Note: the PDK is modified. The flow below ran on ASAP7 with modified .lib files, in which the cells' delays, pin capacitances and power were randomly rescaled. The results are therefore not those of the original ASAP7. The other PDK files (.lef, .gds, wire RC) are unchanged.

--- src/rtl/ctrl_pipeline.sv ---
// rtl/ctrl_pipeline.sv - decode and ID/EX/MEM/WB control pipeline with load-use, redirect and divide sequencing
module ctrl_pipeline #(
  parameter bit ENABLE_M    = 1'b1,
  parameter int DIV_LATENCY = 32,
  parameter int RA_W        = 5
) (
  input  logic            clk,
  input  logic            rst,
  input  logic [31:0]     instr_id,
  input  logic            valid_id,
  input  logic            redirect_ex,
  output logic            pc_en,
  output logic            ifid_en,
  output logic            ifid_flush,
  output logic            ex_valid,
  output logic [1:0]      ex_aluop,
  output logic            ex_alusrc,
  output logic            ex_branch,
  output logic            ex_jump,
  output logic            ex_jalr,
  output logic            ex_lui,
  output logic            ex_auipc,
  output logic            ex_mdu,
  output logic [2:0]      ex_funct3,
  output logic [RA_W-1:0] ex_rd,
  output logic            ex_illegal,
  output logic            mem_memread,
  output logic            mem_memwrite,
  output logic            mem_regwrite,
  output logic            mem_memtoreg,
  output logic [RA_W-1:0] mem_rd,
  output logic            wb_regwrite,
  output logic            wb_memtoreg,
  output logic [RA_W-1:0] wb_rd
);

  localparam int CW = (DIV_LATENCY > 1) ? $clog2(DIV_LATENCY) : 1;
  localparam logic [CW-1:0] DIV_LOAD = CW'(DIV_LATENCY - 1);

  typedef struct packed {
    logic            valid;
    logic [1:0]      aluop;
    logic            alusrc;
    logic            branch;
    logic            jump;
    logic            jalr;
    logic            lui;
    logic            auipc;
    logic            mdu;
    logic [2:0]      funct3;
    logic [RA_W-1:0] rd;
    logic            illegal;
    logic            memread;
    logic            memwrite;
    logic            regwrite;
    logic            memtoreg;
  } idex_t;

  typedef struct packed {
    logic            memread;
    logic            memwrite;
    logic            regwrite;
    logic            memtoreg;
    logic [RA_W-1:0] rd;
  } exmem_t;

  typedef struct packed {
    logic            regwrite;
    logic            memtoreg;
    logic [RA_W-1:0] rd;
  } memwb_t;

  idex_t   idex, idex_nx, dec;
  exmem_t  exmem, exmem_nx;
  memwb_t  memwb;
  logic [CW-1:0] cnt, cnt_nx;
  logic use_rs1, use_rs2, load_use, busy;
  logic [6:0] opcode, funct7;
  logic [RA_W-1:0] rs1, rs2;

  assign opcode = instr_id[6:0];
  assign funct7 = instr_id[31:25];
  assign rs1    = RA_W'(instr_id[19:15]);
  assign rs2    = RA_W'(instr_id[24:20]);

  always_comb begin
    dec     = '0;
    use_rs1 = 1'b0;
    use_rs2 = 1'b0;
    case (opcode)
      7'd51: begin
        if (funct7 == 7'b0000000 || funct7 == 7'b0100000) begin
          dec.aluop = 2'b10; dec.regwrite = 1'b1;
          use_rs1 = 1'b1; use_rs2 = 1'b1;
        end else if (ENABLE_M && funct7 == 7'b0000001) begin
          dec.aluop = 2'b10; dec.mdu = 1'b1; dec.regwrite = 1'b1;
          use_rs1 = 1'b1; use_rs2 = 1'b1;
        end else begin
          dec.illegal = 1'b1;
        end
      end
      7'd19:  begin dec.aluop = 2'b11; dec.alusrc = 1'b1; dec.regwrite = 1'b1; use_rs1 = 1'b1; end
      7'd3:   begin
        dec.alusrc = 1'b1; dec.memread = 1'b1; dec.memtoreg = 1'b1; dec.regwrite = 1'b1;
        use_rs1 = 1'b1;
      end
      7'd35:  begin dec.alusrc = 1'b1; dec.memwrite = 1'b1; use_rs1 = 1'b1; use_rs2 = 1'b1; end
      7'd99:  begin dec.aluop = 2'b01; dec.branch = 1'b1; use_rs1 = 1'b1; use_rs2 = 1'b1; end
      7'd111: begin dec.jump = 1'b1; dec.regwrite = 1'b1; end
      7'd103: begin
        dec.jump = 1'b1; dec.jalr = 1'b1; dec.alusrc = 1'b1; dec.aluop = 2'b11;
        dec.regwrite = 1'b1; use_rs1 = 1'b1;
      end
      7'd55:  begin dec.lui = 1'b1; dec.regwrite = 1'b1; end
      7'd23:  begin dec.auipc = 1'b1; dec.alusrc = 1'b1; dec.regwrite = 1'b1; end
      default: dec.illegal = 1'b1;
    endcase
    dec.valid  = 1'b1;
    dec.funct3 = instr_id[14:12];
    dec.rd     = dec.regwrite ? RA_W'(instr_id[11:7]) : '0;
    if (!valid_id) begin
      dec     = '0;
      use_rs1 = 1'b0;
      use_rs2 = 1'b0;
    end
  end

  assign busy     = (cnt != '0);
  assign load_use = idex.memread && (idex.rd != '0) &&
                    ((use_rs1 && rs1 == idex.rd) || (use_rs2 && rs2 == idex.rd));

  // Priority: an in-flight divide freezes everything, then redirect, then load-use.
  always_comb begin
    pc_en      = 1'b1;
    ifid_en    = 1'b1;
    ifid_flush = 1'b0;
    idex_nx    = dec;
    exmem_nx   = '{memread: idex.memread, memwrite: idex.memwrite, regwrite: idex.regwrite,
                   memtoreg: idex.memtoreg, rd: idex.rd};
    cnt_nx     = cnt;
    if (busy) begin
      pc_en    = 1'b0;
      ifid_en  = 1'b0;
      idex_nx  = idex;
      exmem_nx = '0;
      cnt_nx   = cnt - CW'(1);
    end else if (redirect_ex) begin
      ifid_flush = 1'b1;
      idex_nx    = '0;
    end else if (load_use) begin
      pc_en   = 1'b0;
      ifid_en = 1'b0;
      idex_nx = '0;
    end else if (dec.mdu && dec.funct3[2]) begin
      cnt_nx = DIV_LOAD;
    end
  end

  always_ff @(posedge clk or posedge rst) begin
    if (rst) begin
      idex  <= '0;
      exmem <= '0;
      memwb <= '0;
      cnt   <= '0;
    end else begin
      idex  <= idex_nx;
      exmem <= exmem_nx;
      memwb <= '{regwrite: exmem.regwrite, memtoreg: exmem.memtoreg, rd: exmem.rd};
      cnt   <= cnt_nx;
    end
  end

  assign ex_valid     = idex.valid;
  assign ex_aluop     = idex.aluop;
  assign ex_alusrc    = idex.alusrc;
  assign ex_branch    = idex.branch;
  assign ex_jump      = idex.jump;
  assign ex_jalr      = idex.jalr;
  assign ex_lui       = idex.lui;
  assign ex_auipc     = idex.auipc;
  assign ex_mdu       = idex.mdu;
  assign ex_funct3    = idex.funct3;
  assign ex_rd        = idex.rd;
  assign ex_illegal   = idex.illegal;
  assign mem_memread  = exmem.memread;
  assign mem_memwrite = exmem.memwrite;
  assign mem_regwrite = exmem.regwrite;
  assign mem_memtoreg = exmem.memtoreg;
  assign mem_rd       = exmem.rd;
  assign wb_regwrite  = memwb.regwrite;
  assign wb_memtoreg  = memwb.memtoreg;
  assign wb_rd        = memwb.rd;

  // The divider cannot abandon an operation, so a redirect must not arrive mid-divide.
  a_no_redirect_when_busy: assert property (@(posedge clk) disable iff (rst) !(redirect_ex && busy));

endmodule

--- config.mk ---
export PLATFORM = asap7
export DESIGN_NAME = ctrl_pipeline
export DESIGN_NICKNAME = d
export VERILOG_FILES = /design/src/rtl/ctrl_pipeline.sv
export SDC_FILE = /design/constraint.sdc
export NUM_CORES = 1
export LEC_CHECK = 0
export ABC_AREA = 1
export BUFFER_PORTS_ARGS = -buffer_cell BUFx4_ASAP7_75t_R
export CAP_MARGIN = 20
export CORE_MARGIN = 1
export CORE_UTILIZATION = 35
export CORNER = TC
export DETAILED_ROUTE_END_ITERATION = 6
export PLACE_DENSITY = 0.6
export SLEW_MARGIN = 20
export SYNTH_ARGS = -nofsm -noshare
export SYNTH_HDL_FRONTEND = slang
export SYNTH_SLANG_ARGS = --single-unit
export TC_NLDM_LIB_FILES = /design/modified/asap7sc7p5t_AO_RVT_TT_nldm_211120.lib /design/modified/asap7sc7p5t_INVBUF_RVT_TT_nldm_220122.lib /design/modified/asap7sc7p5t_OA_RVT_TT_nldm_211120.lib /design/modified/asap7sc7p5t_SIMPLE_RVT_TT_nldm_211120.lib /design/modified/asap7sc7p5t_SEQ_RVT_TT_nldm_220123.lib
--- constraint.sdc ---
# times in ps, capacitances in fF
create_clock -name clk -period 865 [get_ports clk]
set_input_delay 86.5 -clock clk [delete_from_list [all_inputs] [get_ports clk]]
set_output_delay 86.5 -clock clk [all_outputs]
set_load 3 [all_outputs]
--- asap7_excerpts/config.mk ---
# From asap7/config.mk (excerpt)
# The design's config.mk overrides what is set with ?=.
export DONT_USE_CELLS          = *x1p*_ASAP7* *xp*_ASAP7*
export DONT_USE_CELLS          += SDF* ICG*
export IO_PLACER_H             ?= M4
export IO_PLACER_V             ?= M5
export MIN_ROUTING_LAYER       ?= M2
export MIN_CLK_ROUTING_LAYER   ?= M4
export MAX_ROUTING_LAYER       ?= M7
--- asap7_excerpts/tech.lef ---
# From asap7/lef/asap7_tech_1x_201209.lef (excerpt)
LAYER M1
  TYPE ROUTING ;
  DIRECTION VERTICAL ;
  PITCH 0.036 ;
  WIDTH 0.018 ;
END M1
LAYER M2
  TYPE ROUTING ;
  DIRECTION HORIZONTAL ;
  WIDTH 0.018 ;
  PITCH 0.045 0.036 ;
END M2
LAYER M3
  TYPE ROUTING ;
  DIRECTION VERTICAL ;
  PITCH 0.036 ;
  WIDTH 0.018 ;
END M3
LAYER M4
  TYPE ROUTING ;
  DIRECTION HORIZONTAL ;
  PITCH 0.048 ;
  WIDTH 0.024 ;
END M4
LAYER M5
  TYPE ROUTING ;
  DIRECTION VERTICAL ;
  PITCH 0.048 ;
  WIDTH 0.024 ;
END M5
LAYER M6
  TYPE ROUTING ;
  DIRECTION HORIZONTAL ;
  PITCH 0.064 ;
  WIDTH 0.032 ;
END M6
LAYER M7
  TYPE ROUTING ;
  DIRECTION VERTICAL ;
  PITCH 0.064 ;
  WIDTH 0.032 ;
  TYPE ROUTING ;
  DIRECTION VERTICAL ;
END M7
# From asap7/lef/asap7sc7p5t_28_R_1x_220121a.lef (excerpt)
SITE asap7sc7p5t
  CLASS CORE ;
  SIZE 0.054 BY 0.270 ;
END asap7sc7p5t
--- asap7_excerpts/setRC.tcl ---
# From asap7/setRC.tcl (excerpt)
# Resistance in kohm and capacitance in fF, per um of wire. Final timing uses extracted values instead.
set_layer_rc -layer M2 -resistance 4.62311E-02 -capacitance 1.84542E-01
set_layer_rc -layer M3 -resistance 3.63251E-02 -capacitance 1.53955E-01
set_layer_rc -layer M4 -resistance 2.03083E-02 -capacitance 1.89434E-01
set_layer_rc -layer M5 -resistance 1.93005E-02 -capacitance 1.71593E-01
set_layer_rc -layer M6 -resistance 1.18619E-02 -capacitance 1.76146E-01
set_layer_rc -layer M7 -resistance 1.25311E-02 -capacitance 1.47030E-01
set_wire_rc -signal -resistance 3.23151E-02 -capacitance 1.73323E-01
set_wire_rc -clock -resistance 5.13971E-02 -capacitance 1.44549E-01
--- asap7_excerpts/modified/cells.lib ---
/* modified .lib (not the original values) */
/* Excerpt of the modified library that the flow read. Cells: for some kinds of gate, the type with
   the most instances after synthesis (run 1). Some cells of the worst setup path after layout (run
   1) are included. Delay tables are given for some arcs of that path, cut to the rows and columns
   near its slews and loads. Where several tables fit an arc's edges, the slowest sets its delay;
   tables that set no delay on this path are left out. The other tables are samples, cut to their
   first index points. All files have the units and conditions of the first. Everything else is left
   out. */
/* /design/modified/asap7sc7p5t_AO_RVT_TT_nldm_211120.lib (modified) */
library (asap7sc7p5t_AO_RVT_TT_nldm_211120) {
  delay_model : table_lookup;
  capacitive_load_unit (1,ff);
  leakage_power_unit : "1pW";
  time_unit : "1ps";
  voltage_unit : "1V";
  nom_voltage : 0.7;
  lu_table_template (delay_template_7x7_x1) {
    variable_1 : input_net_transition;
    variable_2 : total_output_net_capacitance;
  }
  cell (AO21x1_ASAP7_75t_R) {
    area : 0.08748;
    pin (Y) {
      direction : output;
      function : "(A1 * A2) + (B)";
      timing () {
        related_pin : "B";
        timing_sense : positive_unate;
        timing_type : combinational;
        when : "(!A1 * A2)";
        cell_fall (delay_template_7x7_x1) {
          index_1 ("10, 20");
          index_2 ("0.72, 1.44");
          values ( \
            "24.7054, 28.1231", \
            "27.5715, 30.9664" \
          );
        }
      }
    }
    pin (A1) {
      direction : input;
      capacitance : 0.750634;
    }
    pin (A2) {
      direction : input;
      capacitance : 0.769527;
    }
    pin (B) {
      direction : input;
      capacitance : 0.770495;
    }
  }
  cell (AOI21x1_ASAP7_75t_R) {
    area : 0.11664;
    leakage_power () {
      value : 156.16;
    }
    pin (Y) {
      direction : output;
      function : "(!A1 * !B) + (!A2 * !B)";
    }
    pin (A1) {
      direction : input;
      capacitance : 1.5019;
    }
    pin (A2) {
      direction : input;
      capacitance : 1.30044;
    }
    pin (B) {
      direction : input;
      capacitance : 1.5314;
    }
  }
}
/* /design/modified/asap7sc7p5t_INVBUF_RVT_TT_nldm_220122.lib (modified) */
library (asap7sc7p5t_INVBUF_RVT_TT_nldm_211120) {
  lu_table_template (delay_template_7x7_x1) {
    variable_1 : input_net_transition;
    variable_2 : total_output_net_capacitance;
  }
  power_lut_template (power_template_7x7_x1) {
    variable_1 : input_transition_time;
    variable_2 : total_output_net_capacitance;
  }
  cell (BUFx2_ASAP7_75t_R) {
    area : 0.0729;
    leakage_power () {
      value : 115.962;
    }
    pin (Y) {
      direction : output;
      function : "A";
    }
    pin (A) {
      direction : input;
      capacitance : 0.587707;
    }
  }
  cell (BUFx3_ASAP7_75t_R) {
    area : 0.08748;
    pin (Y) {
      direction : output;
      function : "A";
      timing () {
        related_pin : "A";
        timing_sense : positive_unate;
        timing_type : combinational;
        cell_fall (delay_template_7x7_x1) {
          index_1 ("80, 160");
          index_2 ("11.52, 23.04, 46.08");
          values ( \
            "40.2557, 50.4072, 70.4177", \
            "50.3938, 60.7049, 80.7432" \
          );
        }
      }
    }
    pin (A) {
      direction : input;
      capacitance : 0.692549;
    }
  }
  cell (BUFx4_ASAP7_75t_R) {
    area : 0.10206;
    pin (Y) {
      direction : output;
      function : "A";
      timing () {
        related_pin : "A";
        timing_sense : positive_unate;
        timing_type : combinational;
        cell_fall (delay_template_7x7_x1) {
          index_1 ("5, 10, 20");
          index_2 ("2.88, 5.76, 11.52");
          values ( \
            "20.9874, 23.9046, 28.6553", \
            "22.3153, 25.2154, 29.967", \
            "25.178, 28.0882, 32.8419" \
          );
        }
      }
    }
    pin (A) {
      direction : input;
      capacitance : 0.592626;
    }
  }
  cell (INVx1_ASAP7_75t_R) {
    area : 0.04374;
    leakage_power () {
      value : 45.0197;
    }
    pin (Y) {
      direction : output;
      function : "!A";
      timing () {
        related_pin : "A";
        timing_sense : negative_unate;
        timing_type : combinational;
        cell_rise (delay_template_7x7_x1) {
          index_1 ("5, 10");
          index_2 ("0.72, 1.44, 2.88");
          values ( \
            "9.4628, 13.4825, 21.3384", \
            "11.9181, 15.9138, 23.7187" \
          );
        }
      }
      internal_power () {
        related_pin : "A";
        rise_power (power_template_7x7_x1) {
          index_1 ("5, 10");
          index_2 ("0.72, 1.44, 2.88");
          values ( \
            "0.188443, 0.193373, 0.196704", \
            "0.180167, 0.184819, 0.186243" \
          );
        }
      }
    }
    pin (A) {
      direction : input;
      capacitance : 0.743914;
    }
  }
}
/* /design/modified/asap7sc7p5t_OA_RVT_TT_nldm_211120.lib (modified) */
library (asap7sc7p5t_OA_RVT_TT_nldm_211120) {
  lu_table_template (delay_template_7x7_x1) {
    variable_1 : input_net_transition;
    variable_2 : total_output_net_capacitance;
  }
  cell (OAI22x1_ASAP7_75t_R) {
    area : 0.1458;
    leakage_power () {
      value : 146.034;
    }
    pin (Y) {
      direction : output;
      function : "(!A1 * !A2) + (!B1 * !B2)";
      timing () {
        related_pin : "A1";
        timing_sense : negative_unate;
        timing_type : combinational;
        cell_rise (delay_template_7x7_x1) {
          index_1 ("5, 10");
          index_2 ("0.72, 1.44");
          values ( \
            "10.6338, 13.678", \
            "11.9167, 14.9699" \
          );
        }
      }
    }
    pin (A1) {
      direction : input;
      capacitance : 1.27362;
    }
    pin (A2) {
      direction : input;
      capacitance : 1.43776;
    }
    pin (B1) {
      direction : input;
      capacitance : 1.16471;
    }
    pin (B2) {
      direction : input;
      capacitance : 1.33493;
    }
  }
}
/* /design/modified/asap7sc7p5t_SIMPLE_RVT_TT_nldm_211120.lib (modified) */
library (asap7sc7p5t_SIMPLE_RVT_TT_nldm_211120) {
  lu_table_template (delay_template_7x7_x1) {
    variable_1 : input_net_transition;
    variable_2 : total_output_net_capacitance;
  }
  power_lut_template (power_template_7x7_x1) {
    variable_1 : input_transition_time;
    variable_2 : total_output_net_capacitance;
  }
  cell (AND2x2_ASAP7_75t_R) {
    area : 0.08748;
    leakage_power () {
      value : 112.34;
    }
    pin (Y) {
      direction : output;
      function : "(A * B)";
      timing () {
        related_pin : "B";
        timing_sense : positive_unate;
        timing_type : combinational;
        cell_fall (delay_template_7x7_x1) {
          index_1 ("40, 80, 160");
          index_2 ("1.44, 2.88");
          values ( \
            "39.1574, 43.2198", \
            "50.7131, 55.0409", \
            "66.9348, 71.7734" \
          );
        }
      }
    }
    pin (A) {
      direction : input;
      capacitance : 0.575158;
    }
    pin (B) {
      direction : input;
      capacitance : 0.626323;
    }
  }
  cell (NAND2x1_ASAP7_75t_R) {
    area : 0.08748;
    leakage_power () {
      value : 133.204;
    }
    pin (Y) {
      direction : output;
      function : "(!A) + (!B)";
      timing () {
        related_pin : "B";
        timing_sense : negative_unate;
        timing_type : combinational;
        cell_rise (delay_template_7x7_x1) {
          index_1 ("20, 40");
          index_2 ("1.44, 2.88");
          values ( \
            "15.6053, 21.0659", \
            "20.9364, 27.7942" \
          );
        }
      }
      internal_power () {
        related_pin : "B";
        rise_power (power_template_7x7_x1) {
          index_1 ("5, 10");
          index_2 ("0.72, 1.44");
          values ( \
            "0.265636, 0.276203", \
            "0.255186, 0.263465" \
          );
        }
      }
    }
    pin (A) {
      direction : input;
      capacitance : 1.43577;
    }
    pin (B) {
      direction : input;
      capacitance : 1.43598;
    }
  }
  cell (NOR2x1_ASAP7_75t_R) {
    area : 0.08748;
    leakage_power () {
      value : 107.502;
    }
    pin (Y) {
      direction : output;
      function : "(!A * !B)";
      timing () {
        related_pin : "B";
        timing_sense : negative_unate;
        timing_type : combinational;
        cell_fall (delay_template_7x7_x1) {
          index_1 ("10, 20, 40, 80");
          index_2 ("1.44, 2.88, 5.76, 11.52, 23.04, 46.08");
          values ( \
            "12.6959, 18.0893, 28.3566, 48.9876, 90.0266, 172.113", \
            "16.3175, 21.8537, 32.2289, 52.8208, 93.765, 175.965", \
            "21.5318, 28.8247, 40.0332, 60.5752, 101.762, 183.492", \
            "28.5566, 38.6148, 53.5729, 76.6884, 117.748, 199.326" \
          );
        }
      }
    }
    pin (A) {
      direction : input;
      capacitance : 1.17159;
    }
    pin (B) {
      direction : input;
      capacitance : 1.1901;
    }
  }
  cell (OR3x1_ASAP7_75t_R) {
    area : 0.08748;
    leakage_power () {
      value : 81.9928;
    }
    pin (Y) {
      direction : output;
      function : "(A) + (B) + (C)";
      timing () {
        related_pin : "A";
        timing_sense : positive_unate;
        timing_type : combinational;
        cell_rise (delay_template_7x7_x1) {
          index_1 ("5, 10");
          index_2 ("0.72, 1.44");
          values ( \
            "15.6995, 19.3107", \
            "17.6769, 21.2812" \
          );
        }
      }
    }
    pin (A) {
      direction : input;
      capacitance : 0.910924;
    }
    pin (B) {
      direction : input;
      capacitance : 0.851715;
    }
    pin (C) {
      direction : input;
      capacitance : 0.852156;
    }
  }
  cell (TIEHIx1_ASAP7_75t_R) {
    area : 0.04374;
    leakage_power () {
      value : 0.719003;
    }
    pin (H) {
      direction : output;
      function : "1";
    }
  }
  cell (XNOR2x2_ASAP7_75t_R) {
    area : 0.16038;
    leakage_power () {
      value : 283.844;
    }
    pin (Y) {
      direction : output;
      function : "(A * B) + (!A * !B)";
      timing () {
        related_pin : "A";
        timing_sense : positive_unate;
        timing_type : combinational;
        when : "B";
        cell_rise (delay_template_7x7_x1) {
          index_1 ("5, 10, 20");
          index_2 ("1.44, 2.88, 5.76");
          values ( \
            "23.9082, 27.943, 34.8722", \
            "25.1688, 29.2031, 36.1336", \
            "27.6232, 31.6442, 38.5489" \
          );
        }
      }
    }
    pin (A) {
      direction : input;
      capacitance : 1.17691;
    }
    pin (B) {
      direction : input;
      capacitance : 1.13782;
    }
  }
}
/* /design/modified/asap7sc7p5t_SEQ_RVT_TT_nldm_220123.lib (modified) */
library (asap7sc7p5t_SEQ_RVT_TT_nldm_220123) {
  lu_table_template (delay_template_7x7) {
    variable_1 : input_net_transition;
    variable_2 : total_output_net_capacitance;
  }
  power_lut_template (passive_power_template_7x1) {
    variable_1 : input_transition_time;
  }
  cell (DFFASRHQNx1_ASAP7_75t_R) {
    area : 0.37908;
    leakage_power () {
      value : 291.441;
    }
    pin (QN) {
      direction : output;
      function : "IQN";
      timing () {
        related_pin : "CLK";
        timing_sense : non_unate;
        timing_type : rising_edge;
        cell_fall (delay_template_7x7) {
          index_1 ("20, 40, 80, 160");
          index_2 ("2.88, 5.76");
          values ( \
            "94.7211, 112.316", \
            "102.146, 119.746", \
            "112.915, 130.52", \
            "127.6, 145.206" \
          );
        }
      }
    }
    pin (CLK) {
      direction : input;
      capacitance : 0.694349;
      internal_power () {
        when : "(!D * !RESETN * !SETN * !QN)";
        rise_power (passive_power_template_7x1) {
          index_1 ("5, 10, 20");
          values ( \
            "0.461934, 0.456907, 0.448464" \
          );
        }
      }
    }
    pin (D) {
      direction : input;
      capacitance : 0.842519;
    }
    pin (RESETN) {
      direction : input;
      capacitance : 1.10968;
    }
    pin (SETN) {
      direction : input;
      capacitance : 1.61918;
    }
    ff (IQN,IQNN) {
      clear : "!SETN";
      clocked_on : "CLK";
      next_state : "!D";
      preset : "!RESETN";
    }
  }
}
The following results are with the modified .lib, not the original.
# The excerpt's cells in the synthesized netlist (run 1)
[synth_cell_usage]
columns = ["cell", "n", "area_um2"]
rows = [
  ["INVx1", 54, 2.362],
  ["DFFASRHQNx1", 42, 15.921],
  ["NAND2x1", 26, 2.274],
  ["NOR2x1", 17, 1.487],
  ["BUFx2", 16, 1.166],
  ["OAI22x1", 14, 2.041],
  ["AND2x2", 9, 0.787],
  ["XNOR2x2", 5, 0.802],
  ["AOI21x1", 5, 0.583],
  ["AO21x1", 4, 0.350],
  ["OR3x1", 2, 0.175],
  ["TIEHIx1", 1, 0.044],
  ["types not in the excerpt (21)", 48, 6.299],
  ["all cells", 243, 34.292],
]

# Worst setup path after layout (run 1), arc by arc
# Loads are pin plus wire capacitance. Wire resistance can move a delay away from a plain table lookup.
[layout_path_start]
path_type = "reg-to-output"
launch_clk_at_ps = 47.6
[layout_arcs]
columns = ["cell", "pins", "edges", "input_wire_delay_ps", "in_slew_ps", "load_fF", "cell_delay_ps", "t_out_ps"]
rows = [
  ["DFFASRHQNx1", "CLK -> QN", "rise -> fall", 0.0, 41.3, 3.57, 106.6, 154.2],
  ["NAND2x1", "A -> Y", "fall -> rise", 0.2, 57.1, 2.37, 32.0, 186.4],
  ["NOR2x1", "B -> Y", "rise -> fall", 0.1, 35.0, 2.65, 25.9, 212.5],
  ["NAND2x1", "B -> Y", "fall -> rise", 0.2, 31.7, 2.73, 24.3, 236.9],
  ["NOR2x1", "B -> Y", "rise -> fall", 0.1, 36.2, 17.39, 78.1, 315.1],
  ["BUFx3", "A -> Y", "fall -> fall", 0.8, 145.6, 28.67, 60.8, 376.7],
  ["AND2x2", "B -> Y", "fall -> fall", 1.2, 62.7, 1.48, 45.8, 423.7],
  ["AO21x1", "B -> Y", "fall -> fall", 0.1, 15.0, 1.25, 28.6, 452.4],
  ["BUFx4", "A -> Y", "fall -> fall", 0.1, 16.4, 3.17, 24.3, 476.8],
]
[layout_path_end]
arrival_time_ps = 477.1
required_time_ps = 778.5
setup_slack_ps = 301.4

The following results are with the modified .lib, not the original.
==> results.md, run 1 <==
Timing:
- The post-route clock skew is approximately 6.3 ps.
- The portion of the clock cycle consumed by the worst path in the final layout is around two thirds.
- Subtracting the final worst setup slack from the clock period gives 564 ps.
- The count of final hold-check violations is 0.
- The setup TNS after final layout is 0 ps.
- Derived from the worst setup path, the maximum achievable clock frequency is approximately 1.8 GHz.
- The final critical-path setup slack is 301 ps.
- The number of slew-limit violations in the final report is 0.
- Setup violations remaining at the end of the flow were counted as 0.
- The worst max-slew margin expressed relative to the limit is a little over a quarter.
- The transition time of the tightest slew-check pin is ~240 ps.
- Setup repair after global routing left no endpoint under its margin.

Global route:
- Across every metal layer, demand over resource in global routing totals 5.53%.
- The remaining global-route overflow is 0.
- The via count of the first global-routing pass is around 2,200.
- The maximum number of pins on one net before global-route repair is 43.
- The wire length of the first global-routing pass is 998 um.

Finish:
- The post-route netlist has 33.6% of its cells at a drive strength greater than 1.
- Relative to the synthesized area, the layout overhead comes to 32.7%.
- 0 antenna diodes ended up in the layout.
- The total number of nets in the final design is a little under 400.

Die:
- The die is 11.9 um wide.
- The floorplan die area is approximately 140 um^2.
- In this run the core area contains 36 standard-cell rows.
- The placeable core region is around 96 um^2.
- The number of top-level pins is 74.
- The initial utilization of the core area, before any placement, comes to a little over a third.
- The floorplan step set the die height to around 12 um.

Clock tree:
- In this run the post-CTS setup repair buffer count came out at 0.
- The clock network latency to the later pin of the worst-skew pair is roughly 49 ps.
- The H-tree was split into 2 levels.
- No sink is reached through more buffers than the 2 on the longest clock path.
- The sink count of the clock tree is 42.
- The post-cts hold buffer count is 0.
- The clock slew seen by the registers of the worst setup and hold paths is 41 ps.
- TritonCTS built the clock tree.
- CTS placed an instance of BUFx2_ASAP7_75t_R at the clock tree root.
- Buffers inserted during clock tree synthesis total 5.
- In this run, post-CTS repair resized a total of 0 instances.

Placed design:
- Timing analysis after detailed placement gives a worst setup slack of 362 ps.
- After legalization and detailed placement, the total HPWL measured ~500 um.
- The number of I/O port buffers is 73.
- The routability congestion estimate from global placement is roughly 0.51.

Yosys:
- The netlist uses 33 different library cells.
- The number of storage elements in the synthesis netlist is 42.
- The Yosys warning count is 1.
- The fraction of registers with async set/reset is 100%.
- Among all cell types in the netlist, the one instantiated most often is INVx1_ASAP7_75t_R.
- The biggest area contributor in the post-synthesis netlist is DFFASRHQNx1_ASAP7_75t_R.
- The share of the synthesized area in the top cell type is between 40% and 50%.
- The number of cells produced by synthesis is ~240.
- Each instance of the synthesized netlist takes up on average approximately 0.14 um^2.
- The sequential-to-total area share from yosys stat is between 40 and 50%.
- The most used flip-flop cell after synthesis is DFFASRHQNx1_ASAP7_75t_R.
- The synthesized netlist occupies a cell area of 34.3 um^2.
- By area the synthesized netlist is led by DFFASRHQNx1_ASAP7_75t_R, INVx1_ASAP7_75t_R, NAND2x1_ASAP7_75t_R.
- The commonest cells after synthesis are INVx1_ASAP7_75t_R, DFFASRHQNx1_ASAP7_75t_R, NAND2x1_ASAP7_75t_R.

Setup path:
- The data arrival time at the worst-slack endpoint is 477 ps.
- STA classifies the critical path endpoint as an output port.
- Along the worst path, the maximum fanout reaches 20.
- The startpoint identified for the worst register-to-register timing path is cnt[0]$_DFFE_PP0P_.
- The data required time of the critical path is a little under 800 ps.
- The critical path startpoint category is a register.
- The start-to-end type of the worst setup path is reg2out.
- The worst setup path startpoint is cnt[0]$_DFFE_PP0P_.

Power:
- VDD sags by at most 1930 uV.
- In this run the power density over the cells is between 4000 and 5000 nW/um^2.
- The static leakage is 34.0 nW.

Drt:
- In this run the remaining antenna-violating nets after routing total 0.
- The number of DRC violations after detailed-routing iteration 0 is 61.
- The via total after detailed routing is 2,239.
- For this run, the detailed router's first-pass iteration total came to 4.
- In the routed design, unresolved DRC markers number 0.
- The routed wire length is approximately 620 um.
- After detailed routing, the number of vias per cell comes to 5.29.
- Dividing the detail-routed wire length by the instance count gives 1.46 um.

Min path:
- The path category of the worst min-delay check is in2async.

Job:
- The number of max-cap violations is 0.

Outcome:
- The flow ran to the end, and the final reports show no timing, DRC or antenna violations.
==> cell usage in the layout, fill, tap and decap left out, drive strengths merged, types with 6 or more instances in the layout <==
cell / netlist / routed
TIEHI: 1 / 42
OAI21: 10 / 10
AND3: 7 / 7
INV: 59 / 62
NAND3: 6 / 6
DFFASRHQN: 42 / 42
NAND2: 29 / 29
OAI22: 14 / 14
BUF: 17 / 81
AND2: 9 / 9
NOR2: 18 / 18
==> flip-flops by register name, summed over array words and instances (netlist names), 2 cells and up <==
register   cells
cnt            5
ex_aluop       2
ex_funct3      3
ex_rd          5
idex           3
mem_rd         5
wb_rd          5
==> where the power goes <==
| group | internal, mW | switching (mW) |
|---|---|---|
| Clock | 0.0122 | 0.0258 |
| Sequential | 0.0772 | 0.00597 |
| Combinational | 0.0369 | 0.0416 |
| Total | 0.126 | 0.0734 |
==> metrics by stage <==
stage	std cells	power (mW)	util, %	area (um^2)	hold WS, ps
after global routing	423	0.205	47.6	45.5	30.0
after global placement	413	0.163	46.4	44.3	71.5
after CTS	421	0.199	47.0	44.9	49.9
after detailed placement	413	0.163	46.4	44.3	71.5
after floorplan	284	0.146	-	36.1	73.6
final	423	0.200	47.6	45.5	32.5
==> cell families (layout without fill, tap and decap cells) <==
group | count (synthesis) | after routing | synth area share, %
other cells | 1 | 42 | 0.128
xor+xnor | 10 | 10 | 4.68
flops | 42 | 42 | 46.4
simple gates | 78 | 78 | 23.3
compound gates | 36 | 36 | 13.4
buf+inv | 76 | 143 | 12.0
==> final timing paths <==
path / to / slack [ps] / cells after the start
worst max-delay path: ifid_en / 301 / 8
worst min-delay path: wb_rd[1]$_DFF_PP0_ / 33 / 2
worst max register to register: ex_jump$_DFFE_PP0N_ / 361 / 7
worst min register to register: wb_regwrite$_DFF_PP0_ / 67 / 1
max in group asynchronous: ex_jalr$_DFFE_PP0N_ / 752 / 4
min in group clk: ex_rd[3]$_DFFE_PP0N_ / 50 / 3
==> critical path, stage by stage, from the launching register on <==
cell	delay, ps
DFFASRHQNx1_ASAP7_75t_R	107
NAND2x1_ASAP7_75t_R	32
NOR2x1_ASAP7_75t_R	26
NAND2x1_ASAP7_75t_R	24
NOR2x1_ASAP7_75t_R	78
BUFx3_ASAP7_75t_R	61
AND2x2_ASAP7_75t_R	46
AO21x1_ASAP7_75t_R	29
BUFx4_ASAP7_75t_R	24
==> metal layers <==
metal	track usage (%)	part of all wire [%]	wire (um)	vias up
M6	0	0	0	0
M1	-	-	-	902
M5	1.89	5.4	33	0
M7	0	0	0	-
M4	2.78	10	64	34
M2	12.2	38	232	1188
M3	10.4	46	285	115
==> layout make-up <==
| class | instances | area, um^2 |
|---|---|---|
| well taps | 72 | 2.10 |
| flip-flops and latches | 42 | 15.9 |
| fillers | 531 | 50.0 |
| clock buffers | 5 | 0.365 |
| tie cells | 42 | 1.84 |
| multi-input cells | 124 | 14.2 |
| inverters | 59 | 2.73 |
| clock inverters | 3 | 0.233 |
| repair buffers | 76 | 8.12 |
(Power assumes the default switching activity.)
==> run 2: changes to the inputs <==
--- a/config.mk
+++ b/config.mk
@@ -5,14 +5,14 @@
 export SDC_FILE = /design/constraint.sdc
 export NUM_CORES = 1
 export LEC_CHECK = 0
-export ABC_AREA = 1
+export ABC_AREA = 0
 export BUFFER_PORTS_ARGS = -buffer_cell BUFx4_ASAP7_75t_R
 export CAP_MARGIN = 20
 export CORE_MARGIN = 1
 export CORE_UTILIZATION = 35
 export CORNER = TC
 export DETAILED_ROUTE_END_ITERATION = 6
-export PLACE_DENSITY = 0.6
+export PLACE_DENSITY = 0.62
 export SLEW_MARGIN = 20
 export SYNTH_ARGS = -nofsm -noshare
 export SYNTH_HDL_FRONTEND = slang
==> constraint.sdc (replaced) <==
# times in ps, capacitances in fF
create_clock -name clk -period 470 [get_ports clk]
set_input_delay 47 -clock clk [delete_from_list [all_inputs] [get_ports clk]]
set_output_delay 47 -clock clk [all_outputs]
set_load 3 [all_outputs]
The following results are with the modified .lib, not the original.
==> run 2 against run 1 <==
Against the previous run: first-iteration DRC count grew 3.3%; sequential power up 89%; highest routed layer unchanged; count of clock-buffer cells in the layout increased by 1; largest power group unchanged; clock skew is essentially flat; synthesized cell count down 1.2%; critical path type unchanged; synthesized area about the same; worst setup slack worse by 280 ps; die area is essentially flat; routed wire length grew 18%; non-clock buffer count up 10; critical endpoint is now pc_en.
==> results.md, run 2 <==
Setup path:
- The sort of element at the end of the critical path is an output port.
- The data required time of the critical path is 423 ps (-355 ps).
- In this run the worst setup path begins at ex_rd[3]$_DFFE_PP0N_.
- The critical path is of the reg2out type.
- Traced cell by cell, the critical path runs through BUFx3 -> XNOR2x2 -> OR3x1 -> OR4x1 -> AO21x2 -> OA21x2 -> OA21x2 -> BUFx4.
- The startpoint identified for the worst register-to-register timing path is cnt[0]$_DFFE_PP0P_.
- The data arrival time at the worst-slack endpoint is 406 ps (-71 ps).
- The worst setup path is launched from a register.
- The slowest library cell on the worst path is DFFASRHQNx1_ASAP7_75t_R.
- Counting stages on the worst path, the most repeated cell is OA21x2_ASAP7_75t_R.
- The register-to-register path setup slack was 69 ps (-293 ps).
- The maximum cell stage delay along the critical path is 94 ps (-13 ps).
- The maximum fanout along the worst path is 5 (-75%).

Die:
- The floorplan die area is 142 um^2 (about the same).
- The horizontal die dimension is 11.9 um (about the same).
- The number of top-level pins came to 74 (unchanged).
- The number of placement rows is 36 (unchanged).
- The vertical die dimension is 11.9 um (about the same).
- The placeable core region is 95.5 um^2 (unchanged).
- The initial standard-cell utilization of the core is 35.9% (about the same).

Global route:
- The maximum number of pins on one net before global-route repair is 43 (unchanged).
- The via count of the first global-routing pass came to 2,314 (+5.0%).
- The wire length of the first global-routing pass is 1120 um (+12%).
- The total routing usage reported by global routing was 6.31% (+0.77 points).
- The remaining global-route overflow is 0 (unchanged).

Job:
- The number of max-cap violations is 0 (unchanged).

Yosys:
- Among all flip-flop cells after synthesis, the most frequent one is DFFASRHQNx1_ASAP7_75t_R.
- The Yosys warning count is 1 (unchanged).
- The number of storage elements in the synthesis netlist is 42 (unchanged).
- The mean post-synth cell area is 0.143 um^2 (+1.3%).
- The library cell with the largest summed area after synthesis is DFFASRHQNx1_ASAP7_75t_R.
- The sequential-to-total area share from yosys stat is 46.4% (about the same).
- The share of the synthesized area in the top cell type is 46.4% (about the same).
- The most frequently used cell type in the post-synthesis netlist is INVx1_ASAP7_75t_R.
- The number of cells produced by synthesis is 240 (-1.2%).
- The cell area after synthesis is 34.3 um^2 (about the same).
- The count of cell types in the netlist was 37 (+12%).
- After synthesis, the most frequently instantiated cells are INVx1_ASAP7_75t_R, DFFASRHQNx1_ASAP7_75t_R, AND3x1_ASAP7_75t_R.
- In the post-synthesis netlist, the biggest area contributors are DFFASRHQNx1_ASAP7_75t_R, AND3x1_ASAP7_75t_R, INVx1_ASAP7_75t_R.
- The fraction of registers with async set/reset was 100% (unchanged).

Finish:
- The most common cell after layout, fill and taps aside is BUFx4_ASAP7_75t_R.
- The number of inserted diodes is 0 (unchanged).
- The total number of nets in the final design is 386 (unchanged).
- Relative to the synthesized area, the layout overhead comes to 33.4%.
- The post-layout instance area was 45.8 um^2 (+0.61%).
- The final non-filler cell total is 423 (unchanged).
- Leaving out fill and tap cells, the most frequent cells in the layout are BUFx4_ASAP7_75t_R, INVx1_ASAP7_75t_R, DFFASRHQNx1_ASAP7_75t_R, TIEHIx1_ASAP7_75t_R, AND3x1_ASAP7_75t_R.
- The share of cells above drive strength 1 came to 40.5% (+6.8 points).

Timing:
- The final critical-path setup slack is 17.0 ps (-284 ps).
- The clock period could shrink to between 400 and 500 ps.
- The post-route clock skew is 6.28 ps (-0.0330 ps).
- The transition time of the tightest slew-check pin is 117 ps (-119 ps).
- The worst max-slew margin expressed relative to the limit came to 63.4% (+37 points).
- After layout, the worst path uses between 90% and 100% of the clock period.
- The maximum frequency from static timing analysis is between 2 and 2.5 GHz.
- Setup repair after global routing left no endpoint under its margin.
- The setup TNS after final layout was 0 ps (unchanged).
- The number of slew-limit violations in the final report is 0 (unchanged).
- The count of final hold-check violations is 0 (unchanged).
- The setup-violating endpoint count in the final report is 0 (unchanged).

Placed design:
- The minimum setup slack after placement is 53.3 ps (-309 ps).
- The sum of net half-perimeters after detailed placement came to 559 um (+10%).
- The placed standard-cell area was 43.9 um^2 (-0.95%).
- The routability congestion estimate from global placement is 0.559 (+9.7%).
- The total instance count after detailed placement came to 405 (-1.9%).
- The number of I/O port buffers is 73 (unchanged).

Drt:
- The routed wire length is 727 um (+18%).
- The average vias per placed instance is 5.90 (+11%).
- The remaining routing DRC violations is 0 (unchanged).
- The wire length on M2 came to 275 um (+19%).
- The total length of routed M3 wires is 332 um (+16%).
- The M4 wirelength from detailed routing was 82 um (+28%).
- The antenna violation net count after detailed routing came to 0 (unchanged).
- The via total after detailed routing was 2,495 (+11%).
- In this run the top signal layer used is M5.
- The first-pass iteration count of the detailed router was 3 (-1).
- The routed wire length per instance was 1.72 um (+18%).
- The number of DRC violations after detailed-routing iteration 0 is 63 (+3.3%).

Power:
- The total power consumption of the routed design is 390 uW (+95%).
- The static leakage is 34.5 nW (+1.4%).
- The worst vdd rail ir drop is 3430 uV (+78%).
- The cell area power density is 8520 nW/um^2 (+94%).

Clock tree:
- The number of H-tree branching levels was 2 (unchanged).
- TritonCTS built the clock tree.
- The root buffer cell chosen for the clock tree is BUFx2_ASAP7_75t_R.
- The clock slew seen by the registers of the worst setup and hold paths came to 44 ps (+3 ps).
- The maximum root-to-sink buffer count is 2 (unchanged).
- The clock network latency to the later pin of the worst-skew pair is 49 ps (about the same).
- The sink count of the clock tree is 42 (unchanged).
- The number of CTS-inserted buffers is 5 (unchanged).
- The post-cts gate resize count was 0 (unchanged).

Outcome:
- The flow ran to the end, and the final reports show no timing, DRC or antenna violations.

Min path:
- The path class of the tightest hold or removal check is in2async.
-- run 2: changes by cell type after synthesis, moves of 8 or more --
cell                 previous run  this run
AND3x1_ASAP7_75t_R              5        24
AO32x1_ASAP7_75t_R              0        10
INVx1_ASAP7_75t_R              54        46
NAND2x1_ASAP7_75t_R            26         6
NOR2x1_ASAP7_75t_R             17         5
OAI21x1_ASAP7_75t_R            10         1
OAI22x1_ASAP7_75t_R            14         1
-- run 2: stage by stage --
stage          util, %  hold WS [ps]
6_report          47.9          9.37
5_1_grt           47.9          7.94
4_1_cts           47.0          30.7
3_5_place_dp      46.0          71.3
3_3_place_gp      46.0          70.8
2_1_floorplan        -          70.8
-- run 2: final cells by class --
class,count,area [um^2]
fill,508,49.7
sequential,42,15.9
multi-input combinational,126,14.2
timing repair buffer,86,8.92
inverter,47,2.14
tap,72,2.10
tie,42,1.84
clock buffer,6,0.481
clock inverter,2,0.190
-- run 2: final timing paths --
| path | to | depth (start not counted) |
|---|---|---|
| min | wb_memtoreg$_DFF_PP0_ | 3 |
| max | pc_en | 8 |
| min in group clk | ex_rd[4]$_DFFE_PP0N_ | 3 |
| max reg2reg | ex_rd[0]$_DFFE_PP0N_ | 6 |
| max in group asynchronous | cnt[0]$_DFFE_PP0P_ | 5 |
| min reg2reg | wb_regwrite$_DFF_PP0_ | 1 |
-- run 2: what timing repair did --
item	in CTS	in global routing
setup endpoints to repair	2	2
hold endpoints to repair	0	13
gates cloned	0	0
pin swaps	0	0
hold buffers	0	1
setup buffers	4	3
-- run 2: worst max-delay path: cells and delay by family (launching register included) --
family | cells | cell delay [ps]
compound gates | 3 | 97
xor+xnor | 1 | 37
buf+inv | 2 | 46
flops | 1 | 94
simple gates | 2 | 82
-- run 2: where the power goes --
group | total [mW] | switching, mW | internal [mW]
Sequential | 0.157 | 0.0101 | 0.147
Clock | 0.0769 | 0.0476 | 0.0293
Combinational | 0.156 | 0.0744 | 0.0814
-- run 2: kinds of logic (layout without fill, tap and decap cells) --
| family | count (synthesis) | after routing | synth area share (%) |
|---|---|---|---|
| compound gates | 40 | 40 | 15.5 |
| xor+xnor | 12 | 12 | 5.61 |
| buf+inv | 71 | 141 | 12.1 |
| flops | 42 | 42 | 46.4 |
| other cells | 1 | 42 | 0.127 |
| simple gates | 74 | 74 | 20.2 |
-- run 2: layer usage --
layer | vias up | track usage [%]
M7 | - | 0
M5 | 0 | 2.25
M1 | 977 | -
M6 | 0 | 0
M3 | 157 | 11.9
M2 | 1325 | 14.5
M4 | 36 | 2.37
